File: config.mk
export PLATFORM = asap7
export DESIGN_NAME = rail_sequencer
export DESIGN_NICKNAME = d
export VERILOG_FILES = /design/src/rtl/rail_sequencer.sv
export SDC_FILE = /design/constraint.sdc
export NUM_CORES = 1
export LEC_CHECK = 0
export BUFFER_PORTS_ARGS = -buffer_cell BUFx2_ASAP7_75t_R
export CORE_UTILIZATION = 60
export CORNER = TC
export DETAILED_ROUTE_END_ITERATION = 12
export MAX_ROUTING_LAYER = M5
export PLACE_DENSITY = 0.77
export SYNTH_ARGS = -nofsm -noshare
export SYNTH_HDL_FRONTEND = slang
export SYNTH_SLANG_ARGS = --single-unit
File: constraint.sdc
# times in ps, capacitances in fF
create_clock -name sysclk -period 540 [get_ports sysclk]
set_input_delay 108 -clock sysclk [delete_from_list [all_inputs] [get_ports sysclk]]
set_output_delay 108 -clock sysclk [all_outputs]
set_load 1 [all_outputs]
File: src/rtl/rail_sequencer.sv
// rail_sequencer: N-rail power sequencer; rails come up in index order qualified on power-good
// and drop in reverse order. Define RAIL_SEQ_RETRY_EN to add timed auto-retry after a fault.
module rail_sequencer #(
   parameter int unsigned NUM_RAILS    = 4,
   parameter int unsigned CNT_W        = 24,
   parameter int unsigned PG_TIMEOUT   = 65536,
   parameter int unsigned PG_DEBOUNCE  = 16,
   parameter int unsigned SETTLE_TICKS = 4096,
   parameter int unsigned OFF_TICKS    = 1024,
   parameter int unsigned RETRY_TICKS  = 262144,
   parameter int unsigned MAX_RETRIES  = 3,
   localparam int unsigned IDX_W = (NUM_RAILS > 1) ? $clog2(NUM_RAILS) : 1
) (
   input  logic                 sysclk,
   input  logic                 reset_INV,
   input  logic                 enable,
   input  logic [NUM_RAILS-1:0] pg,
   output logic [NUM_RAILS-1:0] en,
   output logic                 all_good,
   output logic                 fault,
   output logic [IDX_W-1:0]     fault_rail,
   output logic [2:0]           state
);

   typedef logic [CNT_W-1:0] cnt_t;
   typedef logic [IDX_W-1:0] idx_t;

   typedef enum logic [2:0] {
      StIdle      = 3'd0,
      StUp        = 3'd1,
      StSettle    = 3'd2,
      StRun       = 3'd3,
      StDown      = 3'd4,
      StFault     = 3'd5,
      StRetryWait = 3'd6
   } state_e;

   // Counters compare against "last tick" values so the event lands exactly N ticks after entry.
   localparam cnt_t TimeoutLast = cnt_t'(PG_TIMEOUT - 1);
   localparam cnt_t DebLast     = cnt_t'(PG_DEBOUNCE - 1);
   localparam cnt_t SettleLast  = cnt_t'(SETTLE_TICKS - 1);
   localparam cnt_t OffLast     = cnt_t'(OFF_TICKS - 1);
   localparam idx_t LastIdx     = idx_t'(NUM_RAILS - 1);

   state_e               state_q, state_d;
   idx_t                 idx_q, idx_d;
   cnt_t                 tick_q, tick_d;
   cnt_t                 deb_q, deb_d;
   logic [NUM_RAILS-1:0] en_q, en_d;
   logic                 all_good_q, all_good_d;
   logic                 fault_q, fault_d;
   idx_t                 fault_rail_q, fault_rail_d;
   logic [NUM_RAILS-1:0] sync_q, pgs_q;

   logic [NUM_RAILS-1:0] qual_mask;
   logic                 pg_fail;
   idx_t                 fail_idx;
   logic                 qual;
   logic                 timeout;
   idx_t                 idx_nx;

`ifdef RAIL_SEQ_RETRY_EN
   localparam cnt_t       RetryLast  = cnt_t'(RETRY_TICKS - 1);
   localparam logic [1:0] MaxRetries = 2'(MAX_RETRIES);
   logic [1:0] retries_q, retries_d;
`else
   logic unused_retry_cfg;
   assign unused_retry_cfg = ^{RETRY_TICKS, MAX_RETRIES};
`endif

   always_ff @(posedge sysclk or negedge reset_INV) begin
      if (!reset_INV) begin
         sync_q <= '0;
         pgs_q  <= '0;
      end else begin
         sync_q <= pg;
         pgs_q  <= sync_q;
      end
   end

   // Qualified rails: all enabled rails, except the one still being debounced in UP.
   always_comb begin
      qual_mask = en_q;
      if (state_q == StUp) begin
         qual_mask[idx_q] = 1'b0;
      end
      pg_fail  = 1'b0;
      fail_idx = '0;
      for (int unsigned j = 0; j < NUM_RAILS; j++) begin
         if (qual_mask[j] && !pgs_q[j] && !pg_fail) begin
            pg_fail  = 1'b1;
            fail_idx = idx_t'(j);
         end
      end
   end

   assign qual    = pgs_q[idx_q] && (deb_q == DebLast);
   assign timeout = (state_q == StUp) && (tick_q == TimeoutLast) && !qual;
   assign idx_nx  = idx_q + idx_t'(1);

   always_comb begin
      state_d      = state_q;
      idx_d        = idx_q;
      tick_d       = tick_q;
      deb_d        = deb_q;
      en_d         = en_q;
      all_good_d   = all_good_q;
      fault_d      = fault_q;
      fault_rail_d = fault_rail_q;
`ifdef RAIL_SEQ_RETRY_EN
      retries_d    = retries_q;
`endif
      case (state_q)
         StIdle: begin
            if (enable) begin
               state_d = StUp;
               idx_d   = '0;
               tick_d  = '0;
               deb_d   = '0;
               en_d    = '0;
               en_d[0] = 1'b1;
            end
         end
         StUp, StSettle, StRun: begin
            if (pg_fail || timeout) begin
               state_d      = StFault;
               en_d         = '0;
               all_good_d   = 1'b0;
               fault_d      = 1'b1;
               fault_rail_d = pg_fail ? fail_idx : idx_q;
               tick_d       = '0;
               deb_d        = '0;
            end else if (!enable) begin
               state_d      = StDown;
               en_d[idx_q]  = 1'b0;
               all_good_d   = 1'b0;
               tick_d       = '0;
               deb_d        = '0;
            end else if (state_q == StUp) begin
               tick_d = tick_q + cnt_t'(1);
               deb_d  = pgs_q[idx_q] ? deb_q + cnt_t'(1) : '0;
               if (qual) begin
                  tick_d = '0;
                  deb_d  = '0;
                  if (idx_q == LastIdx) begin
                     state_d = StSettle;
                  end else begin
                     idx_d        = idx_nx;
                     en_d[idx_nx] = 1'b1;
                  end
               end
            end else if (state_q == StSettle) begin
               tick_d = tick_q + cnt_t'(1);
               if (tick_q == SettleLast) begin
                  state_d    = StRun;
                  all_good_d = 1'b1;
                  tick_d     = '0;
`ifdef RAIL_SEQ_RETRY_EN
                  retries_d  = '0;
`endif
               end
            end
         end
         StDown: begin
            tick_d = tick_q + cnt_t'(1);
            if (tick_q == OffLast) begin
               tick_d = '0;
               if (idx_q == '0) begin
                  state_d = StIdle;
               end else begin
                  idx_d                     = idx_q - idx_t'(1);
                  en_d[idx_q - idx_t'(1)]   = 1'b0;
               end
            end
         end
`ifdef RAIL_SEQ_RETRY_EN
         StFault: begin
            if (retries_q == MaxRetries) begin
               if (!enable) begin
                  state_d   = StIdle;
                  fault_d   = 1'b0;
                  retries_d = '0;
               end
            end else begin
               state_d = StRetryWait;
               tick_d  = '0;
            end
         end
         StRetryWait: begin
            if (!enable) begin
               state_d   = StIdle;
               fault_d   = 1'b0;
               retries_d = '0;
               tick_d    = '0;
            end else begin
               tick_d = tick_q + cnt_t'(1);
               if (tick_q == RetryLast) begin
                  retries_d = retries_q + 2'd1;
                  fault_d   = 1'b0;
                  state_d   = StUp;
                  idx_d     = '0;
                  tick_d    = '0;
                  deb_d     = '0;
                  en_d      = '0;
                  en_d[0]   = 1'b1;
               end
            end
         end
`else
         StFault: begin
            if (!enable) begin
               state_d = StIdle;
               fault_d = 1'b0;
            end
         end
`endif
         default: begin
            state_d    = StIdle;
            en_d       = '0;
            all_good_d = 1'b0;
            tick_d     = '0;
            deb_d      = '0;
         end
      endcase
   end

   always_ff @(posedge sysclk or negedge reset_INV) begin
      if (!reset_INV) begin
         state_q      <= StIdle;
         idx_q        <= '0;
         tick_q       <= '0;
         deb_q        <= '0;
         en_q         <= '0;
         all_good_q   <= 1'b0;
         fault_q      <= 1'b0;
         fault_rail_q <= '0;
      end else begin
         state_q      <= state_d;
         idx_q        <= idx_d;
         tick_q       <= tick_d;
         deb_q        <= deb_d;
         en_q         <= en_d;
         all_good_q   <= all_good_d;
         fault_q      <= fault_d;
         fault_rail_q <= fault_rail_d;
      end
   end

`ifdef RAIL_SEQ_RETRY_EN
   always_ff @(posedge sysclk or negedge reset_INV) begin
      if (!reset_INV) begin
         retries_q <= '0;
      end else begin
         retries_q <= retries_d;
      end
   end
`endif

   assign en         = en_q;
   assign all_good   = all_good_q;
   assign fault      = fault_q;
   assign fault_rail = fault_rail_q;
   assign state      = state_q;

endmodule

; Word-level counts from Yosys, hierarchy flattened
; Cells that the tools add are included.
[totals]
regBits = 69
elab_cells = 167
[op_classes]
add_sub_neg = 4
order_cmp = 6
eq_ne = 31
n_mux = 71
bitwise = 8
n_reduce_logical = 37
[ops]
columns = operator, count
row1 = 24-bit 2-to-1 mux, 13
row2 = 24-bit case mux with 4 select lines, 1
row3 = 24-bit case mux with 3 select lines, 1
row4 = "24-bit by 1-bit adder with 24-bit output, second input constant", 2
row5 = 4-bit 2-to-1 mux, 9
row6 = 3-bit 2-to-1 mux, 11
row7 = "24-bit by 10-bit == test with 1-bit output, second input constant", 1
row8 = "24-bit by 12-bit == test with 1-bit output, second input constant", 1
row9 = "24-bit by 16-bit == test with 1-bit output, second input constant", 1
row10 = "24-bit by 4-bit == test with 1-bit output, second input constant", 1
row11 = "4-bit inequality test, second input constant", 6
row12 = 2-bit 2-to-1 mux, 11
row13 = "2-bit inequality test, second input constant", 11
row14 = "5-bit inequality test, second input constant", 4
row15 = 1-bit 2-to-1 mux, 16
row16 = 4-bit case mux with 4 select lines, 1
row17 = 1-bit logical AND, 13
row18 = 3-bit case mux with 4 select lines, 1
row19 = "2-bit by 3-bit less-than comparator with 1-bit output, second input constant", 3
row20 = 3-bit AND reduction, 3
row21 = 9-bit AND reduction, 1
row22 = 4-bit AND, 2
row23 = 1-bit logical NOT, 8
row24 = 4-bit inverter, 2
row25 = other kinds (24), 34

; Longest topological paths before layout
; Gate-level depths: netlist (run 1).
[logic_depth]
depth_word = 21
depth_mapped = 11
depth_no_buf = 8

; Worst setup path after synthesis (run 1)
; OpenSTA, ideal clock, no wires.
[synth_path]
path_kind = reg2reg
startpoint = reg idx_q[1]
endpoint = reg tick_q[23]
setup_time_ps = 27.4
arrival_ps = 398.1
t_required_ps = 512.6
path_slack_ps = 114.5
stages_incl_launch_ff = 11
path_buffers = 3
cell_sequence = DFFASRHQNx1 > BUFx2 > OR4x1 > AO32x1 > NOR2x1 > AND3x1 > AO21x2 > BUFx3 > BUFx3 > AOI21x1 > OAI22x1
[synth_between]
elab_chain_cells = 21
elab_cells_between_ends = 35
classes_between = order compare (2) / eq/ne (1) / mux (14) / bitwise (2) / reduce/logical (16)
[synth_rtl]
columns = item, line_no
row1 = "start, declared", 46  ; idx_t idx_q, idx_d;
row2 = "start signal, assigned", 239  ; idx_q <= idx_d;
row3 = 2-bit by 3-bit less-than comparator with 1-bit output (implied by the code) or 2-bit by 1-bit >= comparator with 1-bit output (tied branches), 85  ; qual_mask[idx_q] = 1'b0;
row4 = 1-bit logical AND (implied by the code), 85
row5 = 1-bit 2-to-1 mux (implied by the code), 85
row6 = 1-bit demux with 2-bit select, 85
row7 = 4-bit inverter (no line), -
row8 = 4-bit AND (no line), -
row9 = 4-bit 2-to-1 mux, 84  ; if (state_q == StUp) begin
row10 = 1-bit logical AND, 90  ; if (qual_mask[j] && !pgs_q[j] && !pg_fail) begin
row11 = (+5 left out), -
row12 = 1-bit logical AND, 90
row13 = 1-bit 2-to-1 mux, 90
row14 = 1-bit logical NOT, 90
row15 = 1-bit logical AND, 90
row16 = 1-bit 2-to-1 mux, 90
row17 = 1-bit logical OR, 125  ; if (pg_fail || timeout) begin
row18 = 5-bit inequality test (no line) or 24-bit 2-to-1 mux (tied branches), -
row19 = 3-bit AND reduction (no line) or 24-bit case mux with 4 select lines (tied branches), -
row20 = "end signal, assigned", 240  ; tick_q <= tick_d;
row21 = "end, declared", 47  ; cnt_t tick_q, tick_d;
; Several ways; a longest one is shown, not always the timed one. The select of a mux whose other input is x is not followed.
; A chain may end at the register's enable or synchronous reset.

; Final worst setup path (run 1)
[layout_path]
startpoint = reg tick_q[10]
endpoint = reg tick_q[2]
[layout_between]
elab_chain_cells = 7
elab_cells_between_ends = 15
classes_between = eq/ne (4) / mux (7) / reduce/logical (4)
[layout_rtl]
columns = item, line_no
row1 = 24-bit by 12-bit == test with 1-bit output, 154  ; if (tick_q == SettleLast) begin
row2 = 24-bit 2-to-1 mux, 154
row3 = 24-bit 2-to-1 mux, 152  ; end else if (state_q == StSettle) begin
row4 = 24-bit 2-to-1 mux, 139  ; end else if (state_q == StUp) begin
row5 = 24-bit 2-to-1 mux, 133  ; end else if (!enable) begin
row6 = 24-bit 2-to-1 mux, 125
row7 = 24-bit case mux with 4 select lines, 113  ; case (state_q)
; Several ways; a longest one is shown, not always the timed one. The select of a mux whose other input is x is not followed.

==> flow_metrics.env, run 1 <==
export IMPL_outcome="finished clean"
export IMPL_via_per_inst=7.46
export IMPL_combPwrFrac=0.044
export IMPL_whs_endpoint="sync_q[2]"
export IMPL_routabilityCongestion=0.617
export IMPL_dieWidth_um=12.3
export IMPL_netlist_area_leader_share=0.412
export IMPL_detail_route_first_pass_iterations=4
export IMPL_nets=566
export IMPL_dieArea_um2=151
export IMPL_dp_hpwl_um=876
export IMPL_synth_ff_type="DFFASRHQNx1"
export IMPL_drive_gt1_frac=0.220
export IMPL_fin_ws_ps=65.6
export IMPL_timing_rr_start="tick_q[10]"
export IMPL_slowest_stage="DFFASRHQNx1"
export IMPL_routed_wl_um=1210
export IMPL_seq_power_share=0.510
export IMPL_synth_warnings=1
export IMPL_crit_path_max_fanout=18
export IMPL_tightestPinTransition_ps=176
export IMPL_critPathMaxStageDelay_ps=85
export IMPL_ir_worst_vdd_v=0.00133
export IMPL_cp_cell_sequence="OR3x1 > OR4x1 > OR4x1 > AO21x1 > AND3x1 > AO21x2 > BUFx3 > AND5x1 > AO221x1"
export IMPL_grt_pass1_vias=4385
export IMPL_clock_latency_ps=66
export IMPL_ys_top_cells_by_count="DFFASRHQNx1 (69), INVx1 (55), AO21x1 (45)"
export IMPL_place_ws_ps=80.3
export IMPL_required_ps=601
export IMPL_synthTopCellsByArea="DFFASRHQNx1 (41%), AO21x1 (6.2%), AOI21x1 (4.2%), OR3x1 (4.1%), INVx1 (3.8%)"
export IMPL_min_path_cells=1
export IMPL_hp_start="pg[2]"
export IMPL_synth_distinct_cells=34
export IMPL_crit_buf_inv=1
export IMPL_die_y_um=12.3
export IMPL_grt_pass1_wl_um=2060
export IMPL_hold_viol=0
export IMPL_antenna_left=0
export IMPL_critPathKind="register to register"
export IMPL_postCtsHoldBufs=0
export IMPL_powerDensity_mw_per_mm2=3110
export IMPL_clock_sink_count=69
export IMPL_cts_resized_gates=0
export IMPL_async_flop_share=1.00
export IMPL_cp_common_cell="OR4x1"
export IMPL_swShare=0.296
export IMPL_tns_ps=0
export IMPL_ioPinCount=18
export IMPL_antenna_cells=0
export IMPL_p_int_mw=0.156
export IMPL_htree_levels=3
export IMPL_cts_setup_buffers=0
export IMPL_drc=0
export IMPL_cp_start_kind="register"
export IMPL_cts_tree="built"
export IMPL_slew_headroom=0.449
export IMPL_cts_path_max_buffers=2
export IMPL_final_setup_viol_count=0
export IMPL_synth_avg_cell_area_um2=0.136
export IMPL_portBuffers=17
export IMPL_vias=4762
export IMPL_drtIter0Drc=221
export IMPL_cap_violations=0
export IMPL_rsz0062_at_grt="false"
export IMPL_initial_utilization=0.620
export IMPL_slew_viol_final=0
export IMPL_cts_buffers=9
export IMPL_grt_start_max_net_pins=40
export IMPL_synth_most_common_cell="DFFASRHQNx1"
export IMPL_max_freq_mhz=2110
export IMPL_synth_largest_area_cell="DFFASRHQNx1"
export IMPL_path_delay_family="simple AND/OR/NAND/NOR gates"
export IMPL_hold_path_class="primary input to register"
export IMPL_seq_area_frac_synth=0.412
export IMPL_p_leak_nw=62.7
export IMPL_post_drt_wl_per_cell_um=1.89
export IMPL_r2r_end="tick_q[2]"
export IMPL_fp_row_count=37
export IMPL_cts_root_buf="BUFx2"
export IMPL_worstSetupEndpointType="register"
export IMPL_post_route_period_util=0.878
export IMPL_synthCells=468
export IMPL_syn2layout_area_growth_pct=12.1
export IMPL_track_usage=0.134
export IMPL_syn_area_um2=63.6
export IMPL_fin_crit_ps=474
export IMPL_net_switching_power_mw=0.0657
export IMPL_clockPowerShare=0.445
export IMPL_core_area_um2=102
export IMPL_fin_skew_ps=6.41
export IMPL_clk_pin_slew_worst_paths_ps=36
export IMPL_crit_arrival_ps=536
export IMPL_overflow=0
export IMPL_r2r_cells=9
export IMPL_timing_hold_ws_ps=36.9
export IMPL_reg2reg_slack_ps=66
export IMPL_synth_seq_cells=69
-- cells in the final DEF (no fill, tap or decap), types with 5 or more instances in the layout --
cell type	count
AO21x1	45
AO32x1	8
AND4x1	18
AND3x1	18
OA21x2	13
AO221x1	6
BUFx2	26
OAI22x1	11
OR3x1	30
INVx1	55
TIEHIx1	69
AOI21x1	23
DFFASRHQNx1	69
BUFx3	13
NAND2x1	27
OR5x1	7
OAI21x1	16
OR2x2	25
OR4x1	14
XOR2x2	5
AND2x2	20
OA211x2	8
NOR2x1	10
-- power groups by stage --
stage	Sequential (mW)	Combinational, mW	Clock, mW
4_1_cts	0.113	0.00967	0.0998
3_3_place_gp	0.117	0.00959	0
2_1_floorplan	0.117	0.00555	0
5_1_grt	0.113	0.0107	0.105
3_5_place_dp	0.117	0.00969	0
6_report	0.113	0.00977	0.0988
-- how the worst max path moves through the flow --
stage	from	to	slack, ps	cells past startpoint
2_1_floorplan	idx_q[1]	tick_q[23]	115	10
3_3_place_gp	tick_q[10]	tick_q[2]	89	9
3_5_place_dp	deb_q[15]	tick_q[2]	80	9
4_1_cts	tick_q[10]	tick_q[2]	72	9
5_1_grt	tick_q[10]	tick_q[2]	55	9
6_report	tick_q[10]	tick_q[2]	66	9
-- through the flow --
step	utilization	total power, mW	instance area, um^2	instances
final	0.695	0.222	71.3	638
after global routing	0.695	0.228	71.3	638
after CTS	0.695	0.223	71.3	638
after detailed placement	0.680	0.127	69.7	622
after global placement	0.680	0.127	69.7	622
after floorplan	-	0.123	66.5	536
-- registers in the layout (all words and copies together), names as in the netlist --
signal and count:
fault_rail 2, all_good 1, en 4, fault 1, tick_q 24, sync_q 4
idx_q 2, deb_q 24, state 3, pgs_q 4
-- layer usage --
layer  wire (um)  GRT usage  part of all wire  up-vias
M1             -          -                 -     1795
M2           455      0.249              0.38     2616
M3           605      0.207              0.50      315
M4           117     0.0199             0.097       36
M5            30     0.0267             0.025        0
M6             0          -                 0        0
M7             0          -                 0        -
-- logic make-up (layout without fill, tap and decap cells) --
family,count (synthesis),count (layout),share of synthesized area
AOI/OAI and AO/OA,142,142,0.253
xor gates and xnor gates,5,5,0.0126
other,1,69,0.000688
DFF,69,69,0.412
buffers and inverters,74,102,0.0617
and+or+nand+nor,177,177,0.261
-- worst reg2reg max path, delay by kind of cell (launching register included) --
family                 cells  stage delay [ps]
buffers and inverters      1               41
AO/OA/AOI/OAI              3              122
flip-flops                 1               85
AND/OR/NAND/NOR            5              222
-- final cells by class --
class / count / area [um^2]
repair buffers: 31 / 2.52
clock inverters: 4 / 0.335
fillers: 547 / 31.2
well taps: 74 / 2.16
tie cells: 69 / 3.02
clock buffers: 12 / 1.24
inverters: 55 / 2.41
flip-flops and latches: 69 / 26.2
multi-input cells: 324 / 33.4
Power figures use the tool's default switching activity.
==> run 2: changes to the inputs <==
==> constraint.sdc (replaced) <==
# times in ps, capacitances in fF
create_clock -name sysclk -period 540 [get_ports sysclk]
set_input_delay 27 -clock sysclk [delete_from_list [all_inputs] [get_ports sysclk]]
set_output_delay 27 -clock sysclk [all_outputs]
set_load 1 [all_outputs]
==> run 2 against run 1 <==
Via count rose by 0.46%; first-iteration DRC count fell by 34%; routed wire length rose by 0.91%; critical endpoint is now tick_q[17].
==> flow_metrics.env, run 2 (synthesis gave the netlist of run 1 again) <==
export IMPL_cp_startpoint="idx_q[0]"
export IMPL_grt_start_max_net_pins=41
export IMPL_place_ws_ps=77.2
export IMPL_powerDensity_mw_per_mm2=3010
export IMPL_cp_cell_sequence="INVx1 > OR4x1 > AO32x1 > NOR2x1 > AND3x1 > AO21x2 > BUFx3 > AND4x1 > AO21x1"
export IMPL_max_freq_mhz=2100
export IMPL_fin_crit_ps=476
export IMPL_crit_buf_inv=2
export IMPL_critPathMaxStageDelay_ps=98
export IMPL_r2r_end="tick_q[17]"
export IMPL_fill_cells=533
export IMPL_reg_top3="deb_q (24), tick_q (24)"
export IMPL_dieWidth_um=12.3
export IMPL_clock_sink_count=69
export IMPL_detail_route_first_pass_iterations=3
export IMPL_post_drt_wl_per_cell_um=1.87
export IMPL_drtIter0Drc=146
export IMPL_crit_path_max_fanout=19
export IMPL_clock_latency_ps=66
export IMPL_drive_gt1_frac=0.236
export IMPL_cts_path_max_buffers=2
export IMPL_portBuffers=17
export IMPL_busiest_layer="M2"
export IMPL_core_area_um2=102
export IMPL_grt_use_m4=0.0223
export IMPL_initial_utilization=0.620
export IMPL_grt_util_m2=0.246
export IMPL_outcome="finished clean"
export IMPL_syn2layout_area_growth_pct=13.2
export IMPL_routabilityCongestion=0.639
export IMPL_htree_levels=3
export IMPL_clk_pin_slew_worst_paths_ps=38
export IMPL_hold_path_class="primary input to register"
export IMPL_cts_root_buf="BUFx2"
export IMPL_nets=578
export IMPL_crit_arrival_ps=526
export IMPL_grt_pass1_wl_um=2030
export IMPL_tightestPinTransition_ps=126
export IMPL_slowest_stage="DFFASRHQNx1"
export IMPL_drc=0
export IMPL_dieArea_um2=151
export IMPL_cts_resized_gates=0
export IMPL_slew_headroom=0.607
export IMPL_final_setup_viol_count=0
export IMPL_ioPinCount=18
export IMPL_post_route_period_util=0.882
export IMPL_worstSetupEndpointType="register"
export IMPL_cts_buffers=9
export IMPL_dp_hpwl_um=880
export IMPL_timing_rr_start="idx_q[0]"
export IMPL_cap_violations=0
export IMPL_tns_ps=0
export IMPL_cts_tree="built"
export IMPL_overflow=0
export IMPL_path_delay_family="simple AND/OR/NAND/NOR gates"
export IMPL_grt_pass1_vias=4321
export IMPL_ir_worst_vdd_v=0.00140
export IMPL_p_leak_nw=62.9
export IMPL_routed_wl_um=1220
export IMPL_postPlaceCellArea_um2=69.4
export IMPL_mostFrequentLayoutCells="DFFASRHQNx1 (69), TIEHIx1 (69), INVx1 (55), AO21x1 (45), BUFx2 (41)"
export IMPL_fin_ws_ps=63.7
export IMPL_cts_setup_buffers=0
export IMPL_via_per_inst=7.36
export IMPL_required_ps=589
export IMPL_hold_viol=0
export IMPL_reg2reg_slack_ps=64
export IMPL_vias=4784
export IMPL_rsz0062_at_grt="false"
export IMPL_fin_skew_ps=6.17
export IMPL_fp_row_count=37
export IMPL_track_usage=0.133
export IMPL_die_y_um=12.3
export IMPL_crit_cells=9
export IMPL_grt_util_m3=0.207
export IMPL_cp_endpoint="tick_q[17]"
export IMPL_stdcell_area_um2=72.0
export IMPL_r2r_cells=9
export IMPL_antenna_cells=0
export IMPL_slew_viol_final=0
export IMPL_critPathKind="register to register"
export IMPL_cp_start_kind="register"
export IMPL_antenna_left=0
run 2: cell types whose count changed in the layout (fill, tap and decap cells not counted):
cell    delta
BUFx10     -1
BUFx2     +15
BUFx3      -3
INVx4      -1
INVx3      +2
run 2: layout make-up:
| class | count | area (um^2) | share of cell area |
|---|---|---|---|
| clock buffers | 11 | 1.04 | 0.0144 |
| clock inverters | 5 | 0.394 | 0.00547 |
| inverters | 55 | 2.41 | 0.0334 |
| multi-input cells | 324 | 33.4 | 0.465 |
| flip-flops and latches | 69 | 26.2 | 0.364 |
| well taps | 74 | 2.16 | 0.0300 |
| tie cells | 69 | 3.02 | 0.0419 |
| repair buffers | 43 | 3.35 | 0.0466 |
run 2: repair_timing:
item                                    in CTS  in global routing
endpoints found under the setup margin       0                  0
endpoints found under the hold margin       33                  2
hold buffers                                14                  1
run 2: how the worst min path moves through the flow:
stage / cells after the start / start / to / slack (ps)
finish: 4 / pg[3] / sync_q[3] / 6
global placement: 1 / pg[2] / sync_q[2] / 32
CTS: 4 / pg[3] / sync_q[3] / 3
global route: 4 / pg[3] / sync_q[3] / 0.1
floorplan: 0 / reset_INV / all_good / 6
detailed placement: 1 / pg[1] / sync_q[1] / 32
run 2: metal layers:
layer / vias up / share of wire / routed length (um)
M7: - / 0 / 0
M4: 22 / 0.099 / 121
M3: 325 / 0.51 / 627
M1: 1819 / - / -
M5: 0 / 0.016 / 20
M2: 2618 / 0.37 / 449
M6: 0 / 0 / 0
run 2: worst reg2reg max path: stages (launching register included):
cell and delay [ps]:
DFFASRHQNx1 98, INVx1 39, OR4x1 50, AO32x1 46, NOR2x1 18, AND3x1 43
AO21x2 54, BUFx3 56, AND4x1 38, AO21x1 17
run 2: through the flow:
step / total power [mW] / utilization / hold WS (ps) / cells
finish: 0.217 / 0.702 / 6.31 / 650
global route: 0.224 / 0.702 / 0.120 / 650
CTS: 0.217 / 0.701 / 3.26 / 649
detailed placement: 0.127 / 0.677 / 32.5 / 619
global placement: 0.127 / 0.677 / 32.4 / 619
floorplan: 0.123 / - / 5.84 / 536
run 2: where the power goes:
part	switching, mW	internal, mW
sequential	0.000616	0.113
clock	0.0573	0.0348
combinational	0.00864	0.00291
==> run 3: changes to the inputs <==
Clock period 540 ps to 600 ps, I/O delays scaled along.
==> run 3 against run 2 <==
Sequential power shrank 9.7%; core utilization decreased by 0.94 points; setup slack improved by 11 ps; flip-flop and latch count unchanged; routed wire length is 5.1% lower; largest cell class unchanged; largest power group unchanged.
==> flow_metrics.env, run 3 (synthesis gave the netlist of run 1 again) <==
export IMPL_cts_resized_gates=0
export IMPL_slowest_stage="NAND2x1"
export IMPL_cp_common_cell="OR4x1"
export IMPL_p_leak_nw=60.8
export IMPL_cp_startpoint="tick_q[0]"
export IMPL_antenna_left=0
export IMPL_timing_hold_ws_ps=8.10
export IMPL_grt_pass1_vias=4217
export IMPL_p_total_mw=0.194
export IMPL_path_delay_family="simple AND/OR/NAND/NOR gates"
export IMPL_stdcell_area_um2=71.0
export IMPL_outcome="finished clean"
export IMPL_fp_row_count=37
export IMPL_required_ps=655
export IMPL_r2r_cells=8
export IMPL_rsz0062_at_grt="false"
export IMPL_syn2layout_area_growth_pct=11.7
export IMPL_post_route_period_util=0.876
export IMPL_crit_arrival_ps=581
export IMPL_critPathMaxStageDelay_ps=81
export IMPL_drc=0
export IMPL_place_inst=611
export IMPL_routed_wl_um=1160
export IMPL_hold_viol=0
export IMPL_max_freq_mhz=1900
export IMPL_slew_headroom=0.337
export IMPL_crit_cells=8
export IMPL_critPathKind="register to register"
export IMPL_cts_buffers=9
export IMPL_r2r_end="tick_q[16]"
export IMPL_detail_route_first_pass_iterations=4
export IMPL_dieWidth_um=12.3
export IMPL_track_usage=0.126
export IMPL_clock_latency_ps=65
export IMPL_cts_setup_buffers=0
export IMPL_antenna_cells=0
export IMPL_htree_levels=3
export IMPL_grt_start_max_net_pins=70
export IMPL_dr_wl_m4_um=107
export IMPL_worstSetupEndpointType="register"
export IMPL_dp_hpwl_um=825
export IMPL_final_setup_viol_count=0
export IMPL_routabilityCongestion=0.647
export IMPL_reg_top3="deb_q (24), tick_q (24)"
export IMPL_fin_skew_ps=7.02
export IMPL_powerDensity_mw_per_mm2=2730
export IMPL_via_per_inst=7.31
export IMPL_tightestPinTransition_ps=212
export IMPL_slew_viol_final=0
export IMPL_portBuffers=17
export IMPL_mostFrequentLayoutCells="DFFASRHQNx1 (69), TIEHIx1 (69), INVx1 (55), AO21x1 (45), BUFx2 (41)"
export IMPL_core_area_um2=102
export IMPL_drtIter0Drc=182
export IMPL_ir_worst_vdd_v=0.00153
export IMPL_cap_violations=0
export IMPL_cp_start_kind="register"
export IMPL_post_drt_wl_per_cell_um=1.81
export IMPL_cts_root_buf="BUFx2"
export IMPL_initial_utilization=0.620
export IMPL_crit_path_max_fanout=20
export IMPL_tns_ps=0
export IMPL_hold_path_class="primary input to async pin"
export IMPL_overflow=0
export IMPL_crit_buf_inv=0
export IMPL_grt_pass1_wl_um=1920
export IMPL_cts_tree="built"
export IMPL_clk_pin_slew_worst_paths_ps=35
export IMPL_drive_gt1_frac=0.221
export IMPL_wl_m3_um=587
export IMPL_cts_path_max_buffers=2
export IMPL_postPlaceCellArea_um2=68.7
export IMPL_timing_rr_start="tick_q[0]"
export IMPL_nets=567
export IMPL_die_y_um=12.3
export IMPL_instances_no_fill=639
export IMPL_fin_crit_ps=526
export IMPL_clock_sink_count=69
export IMPL_vias=4672
export IMPL_dieArea_um2=151
export IMPL_ioPinCount=18
export IMPL_reg2reg_slack_ps=74
export IMPL_wl_m2_um=444
export IMPL_cp_cell_sequence="OR4x1 > OR3x1 > OR4x1 > AO21x1 > AND3x1 > AO21x2 > NAND2x1 > OAI22x1"
[run 3: metrics by stage]
stage	util	setup slack, ps
after floorplan	-	175
after global placement	0.670	99.5
after detailed placement	0.670	90.8
after CTS	0.693	82.9
after global routing	0.693	62.2
final	0.693	74.4
[run 3: how the worst max path moves through the flow]
stage                 end  slack, ps
2_1_floorplan  tick_q[23]        175
5_1_grt        tick_q[13]         62
3_5_place_dp   tick_q[16]         91
3_3_place_gp    tick_q[3]        100
4_1_cts        tick_q[16]         83
6_report       tick_q[16]         74
[run 3: power by group]
group	leakage (nW)	total, mW	switching (mW)	internal, mW
Combinational	46.6	0.0100	0.00761	0.00236
Clock	1.59	0.0819	0.0477	0.0341
Sequential	12.7	0.102	0.000537	0.101
Total	60.8	0.194	0.0559	0.138
[run 3: repair_timing]
item | CTS | global route
setup endpoints to repair | 0 | 0
endpoints found under the hold margin | 4 | 0
hold buffers | 12 | 0
[run 3: per-layer routing]
metal | vias to the layer above | part of all wire | global-route usage
M7 | - | 0 | -
M6 | 0 | 0 | -
M5 | 0 | 0.014 | 0.0176
M4 | 18 | 0.093 | 0.0255
M3 | 269 | 0.51 | 0.196
M2 | 2588 | 0.38 | 0.232
M1 | 1797 | - | -
[run 3: layout make-up]
class,count,area (um^2)
clock buffer,14,1.25
clock inverter,2,0.190
fill,518,31.5
inverter,55,2.41
multi-input combinational,324,33.4
sequential,69,26.2
tap,74,2.16
tie,69,3.02
timing repair buffer,32,2.38
